===== config.mk =====
export PLATFORM = ihp-sg13g2
export DESIGN_NAME = p2r8_booth_enc_flat
export DESIGN_NICKNAME = d
export VERILOG_FILES = /design/src/rtl/p2r8_booth_enc_if.sv /design/src/rtl/p2r8_booth_enc.sv /design/src/flat_wrapper.sv
export SDC_FILE = /design/constraint.sdc
export NUM_CORES = 1
export LEC_CHECK = 0
export BUFFER_PORTS_ARGS = -buffer_cell sg13g2_buf_4
export CORE_ASPECT_RATIO = 0.6
export CORE_UTILIZATION = 40
export DETAILED_ROUTE_END_ITERATION = 12
export PLACE_DENSITY = 0.65
export SETUP_SLACK_MARGIN = 0.5
export SYNTH_ARGS = -nofsm -noshare
export SYNTH_HDL_FRONTEND = slang
export SYNTH_SLANG_ARGS = --single-unit

===== constraint.sdc =====
create_clock -name CLK -period 1.2 [get_ports CLK]
set_input_delay 0.12 -clock CLK [delete_from_list [all_inputs] [get_ports CLK]]
set_output_delay 0.12 -clock CLK [all_outputs]
set_load 0.01 [all_outputs]

===== src/rtl/p2r8_booth_enc_if.sv =====
// Operand and result channels of the radix-8 Booth encoder.
// Both sides use valid/ready: a beat transfers on a rising CLK edge where valid and ready are both high; a producer holding valid keeps its payload unchanged until that edge.
interface p2r8_booth_enc_if #(
  parameter int WIDTH = 8
);
  localparam int GROUPS = (WIDTH + 2) / 3;

  logic              in_valid;
  logic              in_ready;
  logic [WIDTH-1:0]  x;
  logic [WIDTH-1:0]  y;
  logic              out_valid;
  logic              out_ready;
  logic [GROUPS-1:0] s;
  logic [GROUPS-1:0] d;
  logic [GROUPS-1:0] t;
  logic [GROUPS-1:0] q;
  logic [GROUPS-1:0] n;
  logic [WIDTH-1:0]  my;
  logic [WIDTH+1:0]  tmy;

  modport master (
    output in_valid, x, y, out_ready,
    input  in_ready, out_valid, s, d, t, q, n, my, tmy
  );

  modport slave (
    input  in_valid, x, y, out_ready,
    output in_ready, out_valid, s, d, t, q, n, my, tmy
  );
endinterface


===== src/rtl/p2r8_booth_enc.sv =====
// Radix-8 Booth recoder: two-stage elastic pipeline turning multiplier x into per-group
// digit flags and precomputing the 3*y partial-product multiple for the downstream array.
module p2r8_booth_enc #(
  parameter int WIDTH = 8,
  localparam int GROUPS = (WIDTH + 2) / 3
) (
  input logic              CLK,
  input logic              RST,
  p2r8_booth_enc_if.slave  bus
);
  // x padded with the implicit x[-1]=0 below and sign copies above, so every group sees 4 real bits
  localparam int XEW = 3 * GROUPS + 1;

  logic             v1;
  logic             v2;
  logic [WIDTH-1:0] x1;
  logic [WIDTH-1:0] y1;
  logic             in_fire;
  logic             adv;
  logic [XEW-1:0]   xe;

  logic [GROUPS-1:0] s_c;
  logic [GROUPS-1:0] d_c;
  logic [GROUPS-1:0] t_c;
  logic [GROUPS-1:0] q_c;
  logic [GROUPS-1:0] n_c;
  logic [WIDTH+1:0]  tmy_c;

  assign bus.in_ready  = !RST && (!v1 || !v2 || bus.out_ready);
  assign bus.out_valid = v2;
  assign in_fire       = bus.in_valid && bus.in_ready;
  assign adv           = v1 && (!v2 || bus.out_ready);

  assign xe = {{(XEW - 1 - WIDTH){x1[WIDTH-1]}}, x1, 1'b0};

  // Window is {b3,b2,b1,b0}; digit = -4*b3 + 2*b2 + b1 + b0. 0000 and 1111 both encode zero.
  always_comb begin
    s_c = '0;
    d_c = '0;
    t_c = '0;
    q_c = '0;
    n_c = '0;
    for (int i = 0; i < GROUPS; i++) begin
      case (xe[3*i +: 4])
        4'b0001, 4'b0010: s_c[i] = 1'b1;
        4'b0011, 4'b0100: d_c[i] = 1'b1;
        4'b0101, 4'b0110: t_c[i] = 1'b1;
        4'b0111:          q_c[i] = 1'b1;
        4'b1000: begin
          q_c[i] = 1'b1;
          n_c[i] = 1'b1;
        end
        4'b1001, 4'b1010: begin
          t_c[i] = 1'b1;
          n_c[i] = 1'b1;
        end
        4'b1011, 4'b1100: begin
          d_c[i] = 1'b1;
          n_c[i] = 1'b1;
        end
        4'b1101, 4'b1110: begin
          s_c[i] = 1'b1;
          n_c[i] = 1'b1;
        end
        default: ;
      endcase
    end
  end

  // Two extra bits make y + 2y exact for every signed y.
  assign tmy_c = {{2{y1[WIDTH-1]}}, y1} + {y1[WIDTH-1], y1, 1'b0};

  always_ff @(posedge CLK) begin
    if (RST) begin
      v1      <= 1'b0;
      v2      <= 1'b0;
      x1      <= '0;
      y1      <= '0;
      bus.s   <= '0;
      bus.d   <= '0;
      bus.t   <= '0;
      bus.q   <= '0;
      bus.n   <= '0;
      bus.my  <= '0;
      bus.tmy <= '0;
    end else begin
      if (in_fire) begin
        v1 <= 1'b1;
        x1 <= bus.x;
        y1 <= bus.y;
      end else if (adv) begin
        v1 <= 1'b0;
      end

      // S2 only reloads when S1 advances, so a stalled result stays frozen
      if (adv) begin
        v2      <= 1'b1;
        bus.s   <= s_c;
        bus.d   <= d_c;
        bus.t   <= t_c;
        bus.q   <= q_c;
        bus.n   <= n_c;
        bus.my  <= y1;
        bus.tmy <= tmy_c;
      end else if (bus.out_ready) begin
        v2 <= 1'b0;
      end
    end
  end
endmodule

===== src/flat_wrapper.sv =====
// flat-port wrapper written by rule: the top's interface ports become plain ports
module p2r8_booth_enc_flat 
#(
  parameter int WIDTH = 8,
  localparam int GROUPS = (WIDTH + 2) / 3
)
  (CLK, RST, bus_in_valid, bus_x, bus_y, bus_out_ready, bus_in_ready, bus_out_valid, bus_s, bus_d, bus_t, bus_q, bus_n, bus_my, bus_tmy);
  p2r8_booth_enc_if #(.WIDTH(WIDTH)) bus_i ();
  input logic CLK;
  input logic RST;
  input wire logic [$bits(bus_i.in_valid)-1:0] bus_in_valid;
  input wire logic [$bits(bus_i.x)-1:0] bus_x;
  input wire logic [$bits(bus_i.y)-1:0] bus_y;
  input wire logic [$bits(bus_i.out_ready)-1:0] bus_out_ready;
  output wire logic [$bits(bus_i.in_ready)-1:0] bus_in_ready;
  output wire logic [$bits(bus_i.out_valid)-1:0] bus_out_valid;
  output wire logic [$bits(bus_i.s)-1:0] bus_s;
  output wire logic [$bits(bus_i.d)-1:0] bus_d;
  output wire logic [$bits(bus_i.t)-1:0] bus_t;
  output wire logic [$bits(bus_i.q)-1:0] bus_q;
  output wire logic [$bits(bus_i.n)-1:0] bus_n;
  output wire logic [$bits(bus_i.my)-1:0] bus_my;
  output wire logic [$bits(bus_i.tmy)-1:0] bus_tmy;
  assign bus_i.in_valid = bus_in_valid;
  assign bus_i.x = bus_x;
  assign bus_i.y = bus_y;
  assign bus_i.out_ready = bus_out_ready;
  assign bus_in_ready = bus_i.in_ready;
  assign bus_out_valid = bus_i.out_valid;
  assign bus_s = bus_i.s;
  assign bus_d = bus_i.d;
  assign bus_t = bus_i.t;
  assign bus_q = bus_i.q;
  assign bus_n = bus_i.n;
  assign bus_my = bus_i.my;
  assign bus_tmy = bus_i.tmy;
  p2r8_booth_enc #(.WIDTH(WIDTH)) u_core (.CLK(CLK), .RST(RST), .bus(bus_i));
endmodule

===== ihp-sg13g2_excerpts/config.mk =====
# From ihp-sg13g2/config.mk (excerpt)
# A value set with ?= is a default, which the design's own settings replace.
export DONT_USE_CELLS += \
sg13g2_lgcp_1 \
sg13g2_sighold \
sg13g2_slgcp_1 \
sg13g2_dfrbp_2
export MIN_ROUTING_LAYER    ?= Metal2
export MAX_ROUTING_LAYER    ?= Metal5

===== ihp-sg13g2_excerpts/tech.lef =====
# From ihp-sg13g2/lef/sg13g2_tech.lef (excerpt)
LAYER Metal1
  TYPE ROUTING ;
  DIRECTION HORIZONTAL ;
  PITCH 0.42 ;
  WIDTH 0.16 ;
END Metal1
LAYER Metal2
  TYPE ROUTING ;
  DIRECTION VERTICAL ;
  PITCH 0.48 ;
  WIDTH 0.20 ;
END Metal2
LAYER Metal3
  TYPE ROUTING ;
  DIRECTION HORIZONTAL ;
  PITCH 0.42 ;
  WIDTH 0.20 ;
END Metal3
LAYER Metal4
  TYPE ROUTING ;
  DIRECTION VERTICAL ;
  PITCH 0.48 ;
  WIDTH 0.20 ;
END Metal4
LAYER Metal5
  TYPE ROUTING ;
  DIRECTION HORIZONTAL ;
  PITCH 0.42 ;
  WIDTH 0.20 ;
END Metal5
# From ihp-sg13g2/lef/sg13g2_stdcell.lef (excerpt)
SITE CoreSite
  CLASS CORE ;
  SIZE 0.48 BY 3.78 ;
END CoreSite

===== ihp-sg13g2_excerpts/setRC.tcl =====
# From ihp-sg13g2/setRC.tcl (excerpt)
# Resistance in kohm and capacitance in pF, per um of wire. Final timing uses extracted values instead.
set_layer_rc -layer Metal2 -resistance 2.53519E-03 -capacitance 1.69121E-04
set_layer_rc -layer Metal3 -resistance 1.54329E-03 -capacitance 1.82832E-04
set_layer_rc -layer Metal4 -resistance 6.31424E-04 -capacitance 1.66454E-04
set_layer_rc -layer Metal5 -resistance 6.84051E-04 -capacitance 8.57431E-05
set_wire_rc -signal -resistance 2.07259E-03 -capacitance 1.73072E-04
set_wire_rc -clock -resistance 2.48603E-03 -capacitance 1.44812E-04

===== ihp-sg13g2_excerpts/cells.lib =====
/* Parts of the Liberty data used for synthesis and timing (excerpt, values as in the source). It
   holds, for a selection of cell families, the type with the most total area after synthesis of the
   first run. Some cells of the worst setup path after synthesis of the first run are included. Some
   of that path's arcs have their delay table, with only the index points near the path's slews and
   loads. Where several tables fit an arc's edges, the slowest sets its delay; tables that set no
   delay on this path are left out. Further tables are examples, with their first few index points
   only. Everything else is left out. */
/* ihp-sg13g2/lib/sg13g2_stdcell_typ_1p20V_25C.lib */
library (sg13g2_stdcell_typ_1p20V_25C) {
  delay_model : table_lookup;
  capacitive_load_unit (1,pf);
  leakage_power_unit : "1pW";
  time_unit : "1ns";
  voltage_unit : "1V";
  input_threshold_pct_fall : 50;
  input_threshold_pct_rise : 50;
  nom_temperature : 25;
  nom_voltage : 1.2;
  output_threshold_pct_fall : 50;
  output_threshold_pct_rise : 50;
  slew_lower_threshold_pct_fall : 20;
  slew_lower_threshold_pct_rise : 20;
  slew_upper_threshold_pct_fall : 80;
  slew_upper_threshold_pct_rise : 80;
  operating_conditions (sg13g2_stdcell_typ_1p20V_25C) {
    process : 1;
    temperature : 25;
    voltage : 1.2;
  }
  lu_table_template (TIMING_DELAY_7x7ds1) {
    variable_1 : input_net_transition;
    variable_2 : total_output_net_capacitance;
  }
  power_lut_template (passive_POWER_7x1ds1) {
    variable_1 : input_transition_time;
  }
  cell (sg13g2_a21oi_2) {
    area : 14.5152;
    pin (Y) {
      direction : "output";
      function : "!((A1*A2)+B1)";
      timing () {
        related_pin : "A2";
        timing_sense : negative_unate;
        timing_type : combinational;
        cell_fall (TIMING_DELAY_7x7ds1) {
          index_1 ("0.0186, 0.0966, 0.174");
          index_2 ("0.001, 0.0468, 0.078");
          values ( \
            "0.0407251, 0.137925, 0.202065", \
            "0.0687005, 0.175312, 0.239961", \
            "0.0866366, 0.20758, 0.274904" \
          );
        }
      }
    }
    pin (A1) {
      direction : "input";
      capacitance : 0.00581304;
    }
    pin (A2) {
      direction : "input";
      capacitance : 0.00608028;
    }
    pin (B1) {
      direction : "input";
      capacitance : 0.00564011;
    }
  }
  cell (sg13g2_buf_8) {
    area : 23.5872;
    pin (X) {
      direction : "output";
      function : "A";
      timing () {
        related_pin : "A";
        timing_sense : positive_unate;
        timing_type : combinational;
        cell_rise (TIMING_DELAY_7x7ds1) {
          index_1 ("0.0186, 0.0966, 0.174");
          index_2 ("0.001, 0.1872, 0.312");
          values ( \
            "0.0558704, 0.128711, 0.172578", \
            "0.0936785, 0.167695, 0.211413", \
            "0.118276, 0.194256, 0.23788" \
          );
        }
      }
    }
    pin (A) {
      direction : "input";
      capacitance : 0.00856578;
    }
  }
  cell (sg13g2_dfrbpq_1) {
    area : 48.9888;
    cell_leakage_power : 510.516;
    pin (Q) {
      direction : "output";
      function : "IQ";
      timing () {
        related_pin : "CLK";
        timing_sense : non_unate;
        timing_type : rising_edge;
        cell_rise (TIMING_DELAY_7x7ds1) {
          index_1 ("0.0186, 0.0966");
          index_2 ("0.001, 0.0234, 0.039");
          values ( \
            "0.156312, 0.221556, 0.264872", \
            "0.193883, 0.259702, 0.303134" \
          );
        }
      }
    }
    pin (CLK) {
      direction : "input";
      capacitance : 0.00276968;
      internal_power () {
        rise_power (passive_POWER_7x1ds1) {
          index_1 ("0.0186, 0.0966");
          values ( \
            "0.0110468, 0.0106605" \
          );
        }
      }
    }
    pin (D) {
      direction : "input";
      capacitance : 0.00141962;
    }
    pin (RESET_B) {
      direction : "input";
      capacitance : 0.00508666;
    }
    ff (IQ,IQN) {
      clear : "RESET_B'";
      clocked_on : "CLK";
      next_state : "D";
    }
  }
  cell (sg13g2_mux2_1) {
    area : 18.144;
    cell_leakage_power : 246.339;
    pin (X) {
      direction : "output";
      function : "(!S*A0)+(S*A1)";
      timing () {
        related_pin : "S";
        timing_sense : negative_unate;
        timing_type : combinational;
        when : "(A0 * !A1)";
        cell_fall (TIMING_DELAY_7x7ds1) {
          index_1 ("0.0186, 0.0966");
          index_2 ("0.001, 0.0234");
          values ( \
            "0.138607, 0.204684", \
            "0.171992, 0.237997" \
          );
        }
      }
    }
    pin (A0) {
      direction : "input";
      capacitance : 0.00278055;
    }
    pin (A1) {
      direction : "input";
      capacitance : 0.00288461;
    }
    pin (S) {
      direction : "input";
      capacitance : 0.00505031;
    }
  }
  cell (sg13g2_nand2_1) {
    area : 7.2576;
    cell_leakage_power : 81.2456;
    pin (Y) {
      direction : "output";
      function : "!(A*B)";
    }
    pin (A) {
      direction : "input";
      capacitance : 0.00288593;
    }
    pin (B) {
      direction : "input";
      capacitance : 0.00297812;
    }
  }
  cell (sg13g2_nand2_2) {
    area : 10.8864;
    pin (Y) {
      direction : "output";
      function : "!(A*B)";
      timing () {
        related_pin : "B";
        timing_sense : negative_unate;
        timing_type : combinational;
        cell_rise (TIMING_DELAY_7x7ds1) {
          index_1 ("0.0186, 0.0966, 0.174");
          index_2 ("0.001, 0.0468, 0.078");
          values ( \
            "0.0246127, 0.0903247, 0.133784", \
            "0.0487727, 0.133504, 0.17829", \
            "0.0611994, 0.168046, 0.21761" \
          );
        }
      }
    }
    pin (A) {
      direction : "input";
      capacitance : 0.00559162;
    }
    pin (B) {
      direction : "input";
      capacitance : 0.00571313;
    }
  }
  cell (sg13g2_nor2b_2) {
    area : 12.7008;
    pin (Y) {
      direction : "output";
      function : "!(A+!B_N)";
      timing () {
        related_pin : "B_N";
        timing_sense : positive_unate;
        timing_type : combinational;
        cell_rise (TIMING_DELAY_7x7ds1) {
          index_1 ("0.0186, 0.0966");
          index_2 ("0.001, 0.0468, 0.078");
          values ( \
            "0.0785573, 0.213982, 0.30378", \
            "0.116584, 0.252127, 0.34221" \
          );
        }
      }
    }
    pin (A) {
      direction : "input";
      capacitance : 0.00567165;
    }
    pin (B_N) {
      direction : "input";
      capacitance : 0.00268047;
    }
  }
}

## Cells and area after synthesis of the first run, for the excerpt's cell types

Instances and area:

| cell | number | total area (sq um) |
|---|---|---|
| dfrbpq_1 | 47 | 2302.5 |
| mux2_1 | 16 | 290.3 |
| nand2_1 | 29 | 210.5 |
| buf_8 | 1 | 23.6 |
| a21oi_2 | 1 | 14.5 |
| nor2b_2 | 1 | 12.7 |
| nand2_2 | 1 | 10.9 |
| other types (29) | 149 | 1462.3 |
| all cells | 245 | 4327.3 |

## Cell delays on the worst setup path before layout of the first run

OpenSTA, ideal clock, no wires.

- Path type: register to register
- Launch clock arrival: 0.0000 ns

Arc by arc:

| cell | timing arc | edges | input transition (ns) | fanout | load capacitance (pF) | arc delay (ns) | arrival at the output (ns) |
|---|---|---|---|---|---|---|---|
| dfrbpq_1 | CLK to Q | rise to rise | 0.0000 | 3 | 0.0159 | 0.1906 | 0.1906 |
| nor2b_2 | B_N to Y | rise to rise | 0.0742 | 8 | 0.0295 | 0.1900 | 0.3806 |
| a21oi_2 | A2 to Y | rise to fall | 0.1380 | 2 | 0.0155 | 0.1144 | 0.4950 |
| nand2_2 | B to Y | fall to rise | 0.0755 | 7 | 0.0393 | 0.1088 | 0.6038 |
| buf_8 | A to X | rise to rise | 0.0991 | 10 | 0.0510 | 0.1144 | 0.7181 |
| mux2_1 | S to X | rise to fall | 0.0416 | 1 | 0.0014 | 0.1497 | 0.8679 |

- Arrival time: 0.8679 ns
- Required time: 1.0782 ns
- Setup slack: 0.2103 ns

==> implementation parameters, run 1 <==
Parameter                              Value

Clock network
  Post-cts hold buffer count    0
  Clock latency of the later-clocked register in the worst-skew pair    230 ps
  Deepest clock path buffer count    2
  Root Buffer Master    buf_4
  Htree depth    3
  Num Clock Sinks    between 40 and 50
  Clock tree from TritonCTS    done
  Clock transition at the registers of the reported paths    50 ps
  Total clock buffers created by CTS    9

Die
  Die width    169 um
  Starting density of the core    0.427
  Die Ht    approximately 120 um
  Well-tap cell count    0
  Std-Cell Core Area    between 0.01 and 0.015 mm^2
  Die Footprint    slightly below 0.02 mm^2
  Number of placement rows    20
  IO Pins    55

Outcome
  Result of the run    completed

Route
  Average via count per standard cell    around 5.0
  First DRT Iteration DRCs    72
  Via count    around 2000
  DRT Pass-1 Iters    4
  WL Metal2    between 4 and 5 mm
  Length of routed Metal4 wiring    31 um
  Wirelength per Cell    about 22 um
  Metal3 wirelength from detailed routing    ~4.0 mm
  DRC violations left    0
  Routed Wire Length    8.59 mm
  Post-route ant nets    0
  Top routing layer used    Metal5

Worst setup path
  Arrival time reported for the critical path endpoint    approximately 1000 ps
  Nature of the critical path endpoint    register
  Depth of the most critical reg-to-reg path    6
  Type of element launching the critical path    register
  Crit Path Max Fanout    6
  Setup CP Type    register to register
  Critical path data required time    between 1000 and 1500 ps

GRT
  Congestion Overflow GR    0
  Global Route Usage Sum    0.0614
  Initial antenna violation count    0
  Number of global-route vias before repair    ~2100
  Global-route wire length before repair    13.7 mm
  Maximum number of pins on one net before global-route repair    9

Place
  Last weighted congestion value of the routability-driven placer    0.484
  Number of buffers inserted by port buffering    52
  Placed wire-length estimate after detailed placement    about 6.4 mm
  Placed cell area    0.00544 mm^2

STA
  Pins over their fanout limit    0
  Hold violation total from the final report    0
  Minimum clock period    925 ps
  Transition time at the pin with the least slew margin    214 ps
  Setup TNS    0 ps
  Number of max-slew violations in the final report    0
  Max Fclk    1080 MHz
  Post-route clock period utilization    0.771
  Setup clock skew after layout    8.20 ps
  Total setup violations reported at the end of the flow    0
  RSZ-0062 raised after global routing    yes
  Max-slew headroom    0.915

Yosys
  Prevailing post-synth register cell    dfrbpq_1
  Synth cell types    36
  Yosys reg bits    47
  Mapped Avg Cell Area    around 18 um^2
  Cell area after technology mapping    between 0.004 and 0.005 mm^2
  Number of standard cells after synthesis    245
  Yosys warning count    1
  Sequential cell area fraction in the yosys report    0.532

Power
  PwrDens    between 500 and 600 mW/mm^2
  Leakage power figure    286 nW
  Maximum ir drop on the vdd rail    approximately 0.012 V

Finish
  Post-synthesis to final-layout area growth    45.7%
  Filler Cell Count    between 500 and 600
  Final antenna diode count    0
  Fraction of layout cells with a size suffix above 1    0.392
  Post-route cell area    between 0.006 and 0.007 mm^2
  Fin util    0.623
  Nets    around 410

Min path
  Path class of the lowest-slack min-delay path    input port to register
  Number of cells on the worst hold path    3

Flow run
  Max-cap viol count    0
what timing repair did:
action                                  CTS  global route
endpoints found under the setup margin   47            63
pin swaps                                10            14
gates cloned                              0             0
hold endpoints to repair                  0             0
setup buffers                            21             8
resized for setup                        56            30
logic make-up (layout without fill, tap and decap cells):
group / count (synthesis) / in the layout / synth area share
buffers and inverters: 25 / 123 / 0.0621
muxes: 17 / 17 / 0.0717
other: 2 / 49 / 0.00335
AOI/OAI and AO/OA: 35 / 35 / 0.0784
and+or+nand+nor: 111 / 111 / 0.226
DFF: 47 / 47 / 0.532
xor gates and xnor gates: 8 / 8 / 0.0268
area by class of cell:
type	instances	area (um^2)	area share
Sequential cell	47	2340	0.370
Multi-Input combinational cell	171	1960	0.311
Timing Repair Buffer	103	1450	0.230
Tie cell	49	356	0.0564
Clock buffer	13	160	0.0253
Inverter	6	38.1	0.00604
Clock inverter	1	5.44	0.000864
critical path, stage by stage, from the launching register on:
cell	delay, ps
dfrbpq_2	200
nor2b_2	110
nor2_2	130
buf_2	130
buf_8	80
nand3_1	80
a21oi_1	70
flip-flops by register name, indices dropped and copies added (netlist names):
signal                flops
u_core.bus.tmy            9
u_core.x1                 8
u_core.y1                 8
u_core.bus.my             7
u_core.bus.d              3
u_core.bus.n              3
u_core.bus.s              3
u_core.bus.q              2
u_core.bus.t              2
u_core.bus.out_valid      1
u_core.v1                 1
per-stage QoR:
| stage | power [mW] | setup WS (ps) | hold slack [ps] | instances |
|---|---|---|---|---|
| global route | 3.55 | 195 | 34.5 | 390 |
| global placement | 2.66 | 179 | 289 | 347 |
| CTS | 3.41 | 279 | 49.3 | 382 |
| floorplan | 2.55 | 240 | 215 | 292 |
| finish | 3.42 | 275 | 50.6 | 390 |
| detailed placement | 2.67 | 152 | 295 | 347 |
layout by cell type, fill, tap and decap left out, types with 2 or more instances in the layout:
| cell | instances |
|---|---|
| nor2b_1 | 16 |
| buf_8 | 17 |
| buf_4 | 60 |
| dfrbpq_2 | 18 |
| nand3_1 | 10 |
| tielo | 2 |
| nor3_1 | 3 |
| nor2_1 | 11 |
| xor2_1 | 4 |
| nor2_2 | 10 |
| buf_1 | 29 |
| a21o_1 | 2 |
| a22oi_1 | 2 |
| buf_2 | 9 |
| and3_1 | 3 |
| xnor2_1 | 4 |
| and2_1 | 2 |
| nand2_1 | 17 |
| o21ai_1 | 8 |
| dfrbpq_1 | 29 |
| nand2_2 | 13 |
| nand2b_1 | 4 |
| nor3_2 | 9 |
| mux2_1 | 16 |
| nor4_2 | 4 |
| nand4_1 | 3 |
| a21oi_1 | 13 |
| tiehi | 47 |
| a21oi_2 | 9 |
| inv_1 | 6 |
final timing paths:
| path | from | endpoint | slack [ps] |
|---|---|---|---|
| setup / recovery | u_core.bus.out_valid$_SDFFE_PP0P_ | u_core.bus.n[1]$_SDFFE_PP0P_ | 280 |
| hold / removal | bus_in_valid | u_core.v1$_SDFFE_PP0P_ | 50 |
| setup reg to reg | u_core.bus.out_valid$_SDFFE_PP0P_ | u_core.bus.n[1]$_SDFFE_PP0P_ | 280 |
| hold reg to reg | u_core.bus.tmy[3]$_SDFFE_PP0P_ | u_core.bus.tmy[3]$_SDFFE_PP0P_ | 300 |
metal layers:
layer   global-route usage  vias to the layer above
Metal4                   0                        2
Metal2               0.145                      833
Metal1                   -                     1103
Metal5                   0                        -
Metal3               0.105                       13
synthesized netlist by cell type (2+ instances only):
| library cell | n | area [um^2] |
|---|---|---|
| inv_1 | 6 | 32.7 |
| nor2_1 | 20 | 145 |
| dfrbpq_1 | 47 | 2300 |
| nor2b_1 | 16 | 145 |
| nor3_1 | 12 | 109 |
| buf_16 | 2 | 90.7 |
| xnor2_1 | 4 | 58.1 |
| mux2_1 | 16 | 290 |
| buf_1 | 13 | 94.3 |
| a22oi_1 | 2 | 21.7 |
| a21o_1 | 2 | 25.4 |
| o21ai_1 | 8 | 72.6 |
| xor2_1 | 4 | 58.1 |
| nand3_1 | 10 | 90.7 |
| buf_2 | 3 | 27.2 |
| a21oi_1 | 21 | 191 |
| nor4_1 | 4 | 43.5 |
| nand2_1 | 29 | 210 |
| nand2b_1 | 4 | 36.3 |
| nand4_1 | 3 | 32.7 |
| and2_1 | 2 | 18.1 |
| and3_1 | 3 | 38.1 |
power breakdown:
group	switching, mW	internal [mW]	total, mW
Combinational	0.208	0.269	0.477
Sequential	0.0529	2.23	2.28
Clock	0.341	0.315	0.657
(Power assumes the default switching activity.)
==> run 2: changes to the inputs <==
- PLACE_DENSITY: 0.65 -> 0.68
- clock period: 1.2 -> 0.85 ns (I/O delays scaled with it)
==> run 2 against run 1 <==
Power increased by 46%; via count up 10%; setup slack got worse by 350 ps; first-iteration DRC count rose by 33%; wire length up 11%; the run now ends with setup timing unresolved; utilization grew 6.6 points; sequential share of layout area is 3.1 points lower.
==> implementation parameters, run 2 (synthesis gave the netlist of run 1 again) <==
Parameter                              Value

Flow run
  Max-cap viol count    0 (unchanged)

Place
  Placed cell area    0.00574 mm^2 (+5.5%)
  Last weighted congestion value of the routability-driven placer    0.494 (+2.1%)
  Placed wire-length estimate after detailed placement    6.83 mm (+6.1%)
  Number of buffers inserted by port buffering    52 (unchanged)

Clock network
  Root Buffer Master    buf_4
  Total clock buffers created by CTS    9 (unchanged)
  Post-cts hold buffer count    0 (unchanged)
  Clock latency of the later-clocked register in the worst-skew pair    240 ps (about the same)
  Num Clock Sinks    47 (unchanged)
  Clock transition at the registers of the reported paths    50 ps (about the same)
  Clock tree from TritonCTS    done
  Htree depth    3 (unchanged)
  Deepest clock path buffer count    2 (unchanged)

Worst setup path
  Critical path data required time    760 ps (-550 ps)
  Worst flop-to-flop path endpoint    u_core.bus.tmy[7]$_SDFFE_PP0P_
  Arrival time reported for the critical path endpoint    840 ps (-190 ps)
  Nature of the critical path endpoint    primary output
  Setup CP Type    register to primary output
  Setup slack, reg-to-reg    -80 ps (-350 ps)
  Crit Path Max Fanout    4 (-2)
  Depth of the most critical reg-to-reg path    5 (-1)
  Type of element launching the critical path    register
  Critical register-to-register path startpoint    u_core.y1[3]$_SDFFE_PP0P_

Die
  Std-Cell Core Area    0.0101 mm^2 (unchanged)
  Well-tap cell count    0 (unchanged)
  Die Footprint    0.0196 mm^2 (unchanged)
  Starting density of the core    0.427 (unchanged)
  Die Ht    116 um (unchanged)
  Die width    169 um (unchanged)
  Number of placement rows    20 (unchanged)
  IO Pins    55 (unchanged)

GRT
  Initial antenna violation count    0 (unchanged)
  Maximum number of pins on one net before global-route repair    9 (unchanged)
  Global-route wire length before repair    14.7 mm (+7.6%)
  Global Route Usage Sum    0.0665 (+0.00519)
  Congestion Overflow GR    0 (unchanged)
  Number of global-route vias before repair    2278 (+8.3%)

Power
  Power after layout    5.00 mW (+46%)
  PwrDens    717 mW/mm^2 (+32%)
  Leakage power figure    265 nW (-7.3%)
  Maximum ir drop on the vdd rail    0.00619 V (-47%)

Route
  Via count    2149 (+10%)
  DRT Pass-1 Iters    4 (unchanged)
  Top routing layer used    Metal4
  Post-route ant nets    0 (unchanged)
  Metal3 wirelength from detailed routing    4.34 mm (+7.3%)
  First DRT Iteration DRCs    96 (+33%)
  DRC violations left    0 (unchanged)
  Routed Wire Length    9.50 mm (+11%)
  WL Metal2    4.98 mm (+10%)
  Length of routed Metal4 wiring    181 um (+480%)
  Wirelength per Cell    22.1 um (+0.30%)
  Average via count per standard cell    5.00 (about the same)

Min path
  Number of cells on the worst hold path    2 (-1)
  Path class of the lowest-slack min-delay path    input port to register
  Worst hold endpoint    u_core.bus.out_valid$_SDFFE_PP0P_
  Launch point of the worst hold path    RST

STA
  Setup clock skew after layout    6.97 ps (-1.24 ps)
  Max Fclk    around 1100 MHz
  Pins over their fanout limit    0 (unchanged)
  Number of max-slew violations in the final report    0 (unchanged)
  Hold violation total from the final report    0 (unchanged)
  Max-slew headroom    0.913 (-0.00132)
  RSZ-0062 raised after global routing    yes
  Post-route clock period utilization    1.09
  Minimum clock period    between 900 and 1000 ps
  Transition time at the pin with the least slew margin    217 ps (+3.31 ps)
  Worst hold slack    6.47 ps (-44.1 ps)
  Total setup violations reported at the end of the flow    35 (+35)
  Worst Slack Setup Final    -77.4 ps (-352 ps)

Finish
  Sequential Area    0.00237 mm^2 (+1.3%)
  Largest registers    u_core.bus.tmy x9, u_core.x1 x8, u_core.y1 x8
  Biggest register    u_core.bus.tmy
  Leading cell types in the layout, fill and taps excluded    buf_1, buf_8, tiehi
  Filler Cell Count    469 (-9.8%)
  Post-synthesis to final-layout area growth    61.2%
  Most common cell after layout, fill and taps aside    buf_1
  Post-route cell area    0.00698 mm^2 (+11%)
  Final antenna diode count    0 (unchanged)
  Fraction of layout cells with a size suffix above 1    0.421 (+0.0286)
  Nets    445 (+9.3%)
  Number of flip-flops in the largest register    9 (unchanged)
  Area of the multi-input gates    0.00196 mm^2 (+0.19%)

Outcome
  Violated checks    setup timing
  Result of the run    finished with violations
run 2: through the flow:
stage | setup TNS [ps] | utilization | setup slack [ps] | instances
CTS | -612 | 0.665 | -84.5 | 418
floorplan | -1470 | - | -110 | 292
global route | -3010 | 0.689 | -160 | 430
detailed placement | -512 | 0.567 | -67.1 | 369
finish | -1120 | 0.689 | -77.4 | 430
global placement | -60.3 | 0.567 | -22.3 | 369
run 2: worst max path at each step:
stage / start / to / cells after the start / slack, ps
finish: u_core.bus.out_valid$_SDFFE_PP0P_ / bus_in_ready / 4 / -80
global route: u_core.y1[3]$_SDFFE_PP0P_ / u_core.bus.tmy[7]$_SDFFE_PP0P_ / 5 / -160
CTS: u_core.y1[3]$_SDFFE_PP0P_ / u_core.bus.tmy[7]$_SDFFE_PP0P_ / 5 / -80
detailed placement: u_core.bus.out_valid$_SDFFE_PP0P_ / u_core.bus.tmy[7]$_SDFFE_PP0P_ / 5 / -70
global placement: u_core.y1[3]$_SDFFE_PP0P_ / u_core.bus.tmy[7]$_SDFFE_PP0P_ / 5 / -20
floorplan: u_core.bus.out_valid$_SDFFE_PP0P_ / u_core.x1[4]$_SDFFE_PP0P_ / 5 / -110
run 2: critical path: stages, from the launching register on:
cell	delay (ps)
dfrbpq_2	200
nor2b_2	150
a21oi_2	90
buf_2	90
buf_4	70
run 2: cell type report:
cell class | count | area share
timing repair buffer | 141 | 0.298
inverter | 6 | 0.00494
tie | 49 | 0.0510
sequential | 47 | 0.339
clock inverter | 1 | 0.000780
clock buffer | 15 | 0.0250
multi-input combinational | 171 | 0.281
run 2: per-layer routing:
layer / GRT usage / up-vias
Metal4: 0.00183 / 0
Metal1: - / 1183
Metal2: 0.155 / 932
Metal3: 0.113 / 34
Metal5: 0 / -
run 2: what timing repair did:
action | CTS | global route
gates cloned | 0 | 0
setup buffers | 33 | 12
setup endpoints to repair | 80 | 80
endpoints found under the hold margin | 0 | 2
pin swaps | 8 | 7
resized for setup | 93 | 27
run 2: power by group:
group          internal (mW)  total (mW)  switching (mW)
combinational          0.474       0.794           0.320
sequential              3.16        3.23          0.0774
clock                  0.472       0.976           0.504
==> run 3: changes to the inputs <==
- REMOVE_ABC_BUFFERS: not set -> 1
==> run 3 against run 2 <==
The run still ends with setup timing unresolved; global-route usage is 0.50 points higher; clock skew fell by 2.0 ps; count of clock-buffer cells in the layout shrank 6; final cell count decreased by 1.9%; critical path depth rose by 3; largest cell class unchanged.
==> implementation parameters, run 3 (synthesis gave the netlist of run 1 again) <==
Parameter                              Value

STA
  Worst hold slack    12.6 ps (+6.16 ps)
  RSZ-0062 raised after global routing    yes
  Number of max-slew violations in the final report    0 (unchanged)
  Post-route clock period utilization    1.15 (+0.0613)
  Total setup violations reported at the end of the flow    44 (+26%)
  Worst Slack Setup Final    -129 ps (-52.1 ps)
  Max Fclk    1020 MHz (-5.3%)
  Minimum clock period    979 ps (+52.1 ps)
  Transition time at the pin with the least slew margin    251 ps (+34.3 ps)
  Hold violation total from the final report    0 (unchanged)
  Max-slew headroom    0.900 (-0.0137)
  Setup clock skew after layout    5.02 ps (-1.95 ps)
  Pins over their fanout limit    0 (unchanged)

Place
  Placed cell area    0.00570 mm^2 (-0.60%)
  Last weighted congestion value of the routability-driven placer    0.505 (+2.3%)
  Placed wire-length estimate after detailed placement    7.05 mm (+3.2%)
  Number of buffers inserted by port buffering    52 (unchanged)

Clock network
  Num Clock Sinks    47 (unchanged)
  Clock tree from TritonCTS    done
  Total clock buffers created by CTS    9 (unchanged)
  Clock transition at the registers of the reported paths    50 ps (about the same)
  Root Buffer Master    buf_4
  Htree depth    3 (unchanged)
  Deepest clock path buffer count    2 (unchanged)
  Clock latency of the later-clocked register in the worst-skew pair    230 ps (about the same)

Finish
  Largest registers    u_core.bus.tmy x9, u_core.x1 x8, u_core.y1 x8
  Biggest register    u_core.bus.tmy
  Fin util    0.698 (+0.00932)
  Final antenna diode count    0 (unchanged)
  Leading cell types in the layout, fill and taps excluded    buf_8, buf_1, tiehi
  Filler Cell Count    462 (-1.5%)
  Nets    443 (-0.45%)
  Fraction of layout cells with a size suffix above 1    0.467 (+0.0459)
  Post-synthesis to final-layout area growth    63.4%
  Post-route cell area    0.00707 mm^2 (+1.4%)
  Number of flip-flops in the largest register    9 (unchanged)

GRT
  Initial antenna violation count    0 (unchanged)
  Maximum number of pins on one net before global-route repair    9 (unchanged)
  GR peak layer    Metal2
  Global routing usage on Metal4    0 (-0.00183)
  Congestion Overflow GR    0 (unchanged)
  Global Route Usage Sum    0.0715 (+0.00499)
  Number of global-route vias before repair    2332 (+2.4%)
  Grt Metal3 use    0.122 (+0.00857)
  Global-route wire length before repair    15.7 mm (+6.4%)
  Fraction of Metal2 tracks used by global routing    0.169 (+0.0135)

Route
  DRC violations left    0 (unchanged)
  Post-route ant nets    0 (unchanged)
  Via count    2191 (+2.0%)
  DRT Pass-1 Iters    4 (unchanged)
  Routed Wire Length    10.5 mm (+11%)
  Average via count per standard cell    5.19 (+3.9%)
  Wirelength per Cell    25.0 um (+13%)
  First DRT Iteration DRCs    124 (+29%)

Die
  Number of placement rows    20 (unchanged)
  Die Ht    116 um (unchanged)
  Well-tap cell count    0 (unchanged)
  Die width    169 um (unchanged)
  Std-Cell Core Area    0.0101 mm^2 (unchanged)
  Starting density of the core    0.427 (unchanged)
  Die Footprint    0.0196 mm^2 (unchanged)
  IO Pins    55 (unchanged)

Power
  PwrDens    704 mW/mm^2 (-1.8%)
  Leakage power figure    261 nW (-1.8%)
  Maximum ir drop on the vdd rail    0.0147 V (+140%)

Worst setup path
  Arrival time reported for the critical path endpoint    1070 ps (+230 ps)
  Setup slack, reg-to-reg    -130 ps (-50 ps)
  Critical register-to-register path startpoint    u_core.bus.out_valid$_SDFFE_PP0P_
  Worst flop-to-flop path endpoint    u_core.bus.tmy[5]$_SDFFE_PP0P_
  Setup CP Type    register to register
  Type of element launching the critical path    register
  Depth of the most critical reg-to-reg path    7 (+2)
  Crit Path Max Fanout    8 (+4)
  Critical path data required time    940 ps (+180 ps)
  Nature of the critical path endpoint    register

Min path
  Worst hold endpoint    u_core.v1$_SDFFE_PP0P_
  Path class of the lowest-slack min-delay path    input port to register
  Number of cells on the worst hold path    3 (+1)
  Launch point of the worst hold path    bus_in_valid

Outcome
  Violated checks    setup timing
  Result of the run    finished with violations

Flow run
  Max-cap viol count    0 (unchanged)
run 3: cell count changes in the layout (fill, tap and decap cells not counted), sizes merged:
cell | before | now
buf | 156 | 148
run 3: power breakdown:
part	total, mW	internal [mW]	switching (mW)
clock network	0.892	0.393	0.498
registers	3.25	3.16	0.0851
logic	0.841	0.497	0.344
total	4.98	4.05	0.928
run 3: final cells by class:
type                       count  area, um^2  area share
inverter                       6        32.7     0.00462
tie                           49         356      0.0503
multi-input combinational    171        2040       0.288
clock inverter                 1        5.44    0.000770
clock buffer                   9         131      0.0185
timing repair buffer         139        2140       0.302
sequential                    47        2370       0.335
run 3: critical path, stage by stage (launching register included):
cell	delay, ps
dfrbpq_1	180
nor2b_2	100
nor2_2	100
buf_2	100
buf_8	90
buf_8	70
nand2_2	60
o21ai_1	130
run 3: what timing repair did:
| item | in CTS | in global routing |
|---|---|---|
| hold endpoints to repair | 1 | 2 |
| endpoints found under the setup margin | 80 | 80 |
| pin swaps | 46 | 18 |
| resized for setup | 138 | 23 |
| setup buffers | 33 | 9 |
run 3: per-stage QoR:
| step | setup TNS, ps | total power [mW] | setup slack [ps] | cells |
|---|---|---|---|---|
| finish | -1330 | 4.98 | -129 | 422 |
| global route | -3720 | 5.15 | -164 | 422 |
| CTS | -473 | 4.93 | -74.0 | 413 |
| detailed placement | -560 | 3.82 | -73.5 | 370 |
| global placement | -198 | 3.81 | -40.2 | 370 |
| floorplan | -5010 | 3.49 | -180 | 273 |
run 3: how the worst max path moves through the flow:
stage                                                  from                              to  slack (ps)
after floorplan                      u_core.v1$_SDFFE_PP0P_  u_core.bus.tmy[7]$_SDFFE_PP0P_        -180
after global placement    u_core.bus.out_valid$_SDFFE_PP0P_  u_core.bus.tmy[8]$_SDFFE_PP0P_         -40
after detailed placement          u_core.y1[3]$_SDFFE_PP0P_  u_core.bus.tmy[7]$_SDFFE_PP0P_         -70
after CTS                         u_core.y1[5]$_SDFFE_PP0P_  u_core.bus.tmy[7]$_SDFFE_PP0P_         -70
after global routing      u_core.bus.out_valid$_SDFFE_PP0P_  u_core.bus.tmy[5]$_SDFFE_PP0P_        -160
final                     u_core.bus.out_valid$_SDFFE_PP0P_  u_core.bus.tmy[5]$_SDFFE_PP0P_        -130
run 3: routing by layer:
| metal | wire length, um | up-vias |
|---|---|---|
| Metal1 | - | 1175 |
| Metal2 | 5590 | 980 |
| Metal3 | 4760 | 36 |
| Metal4 | 186 | 0 |
| Metal5 | 0 | - |
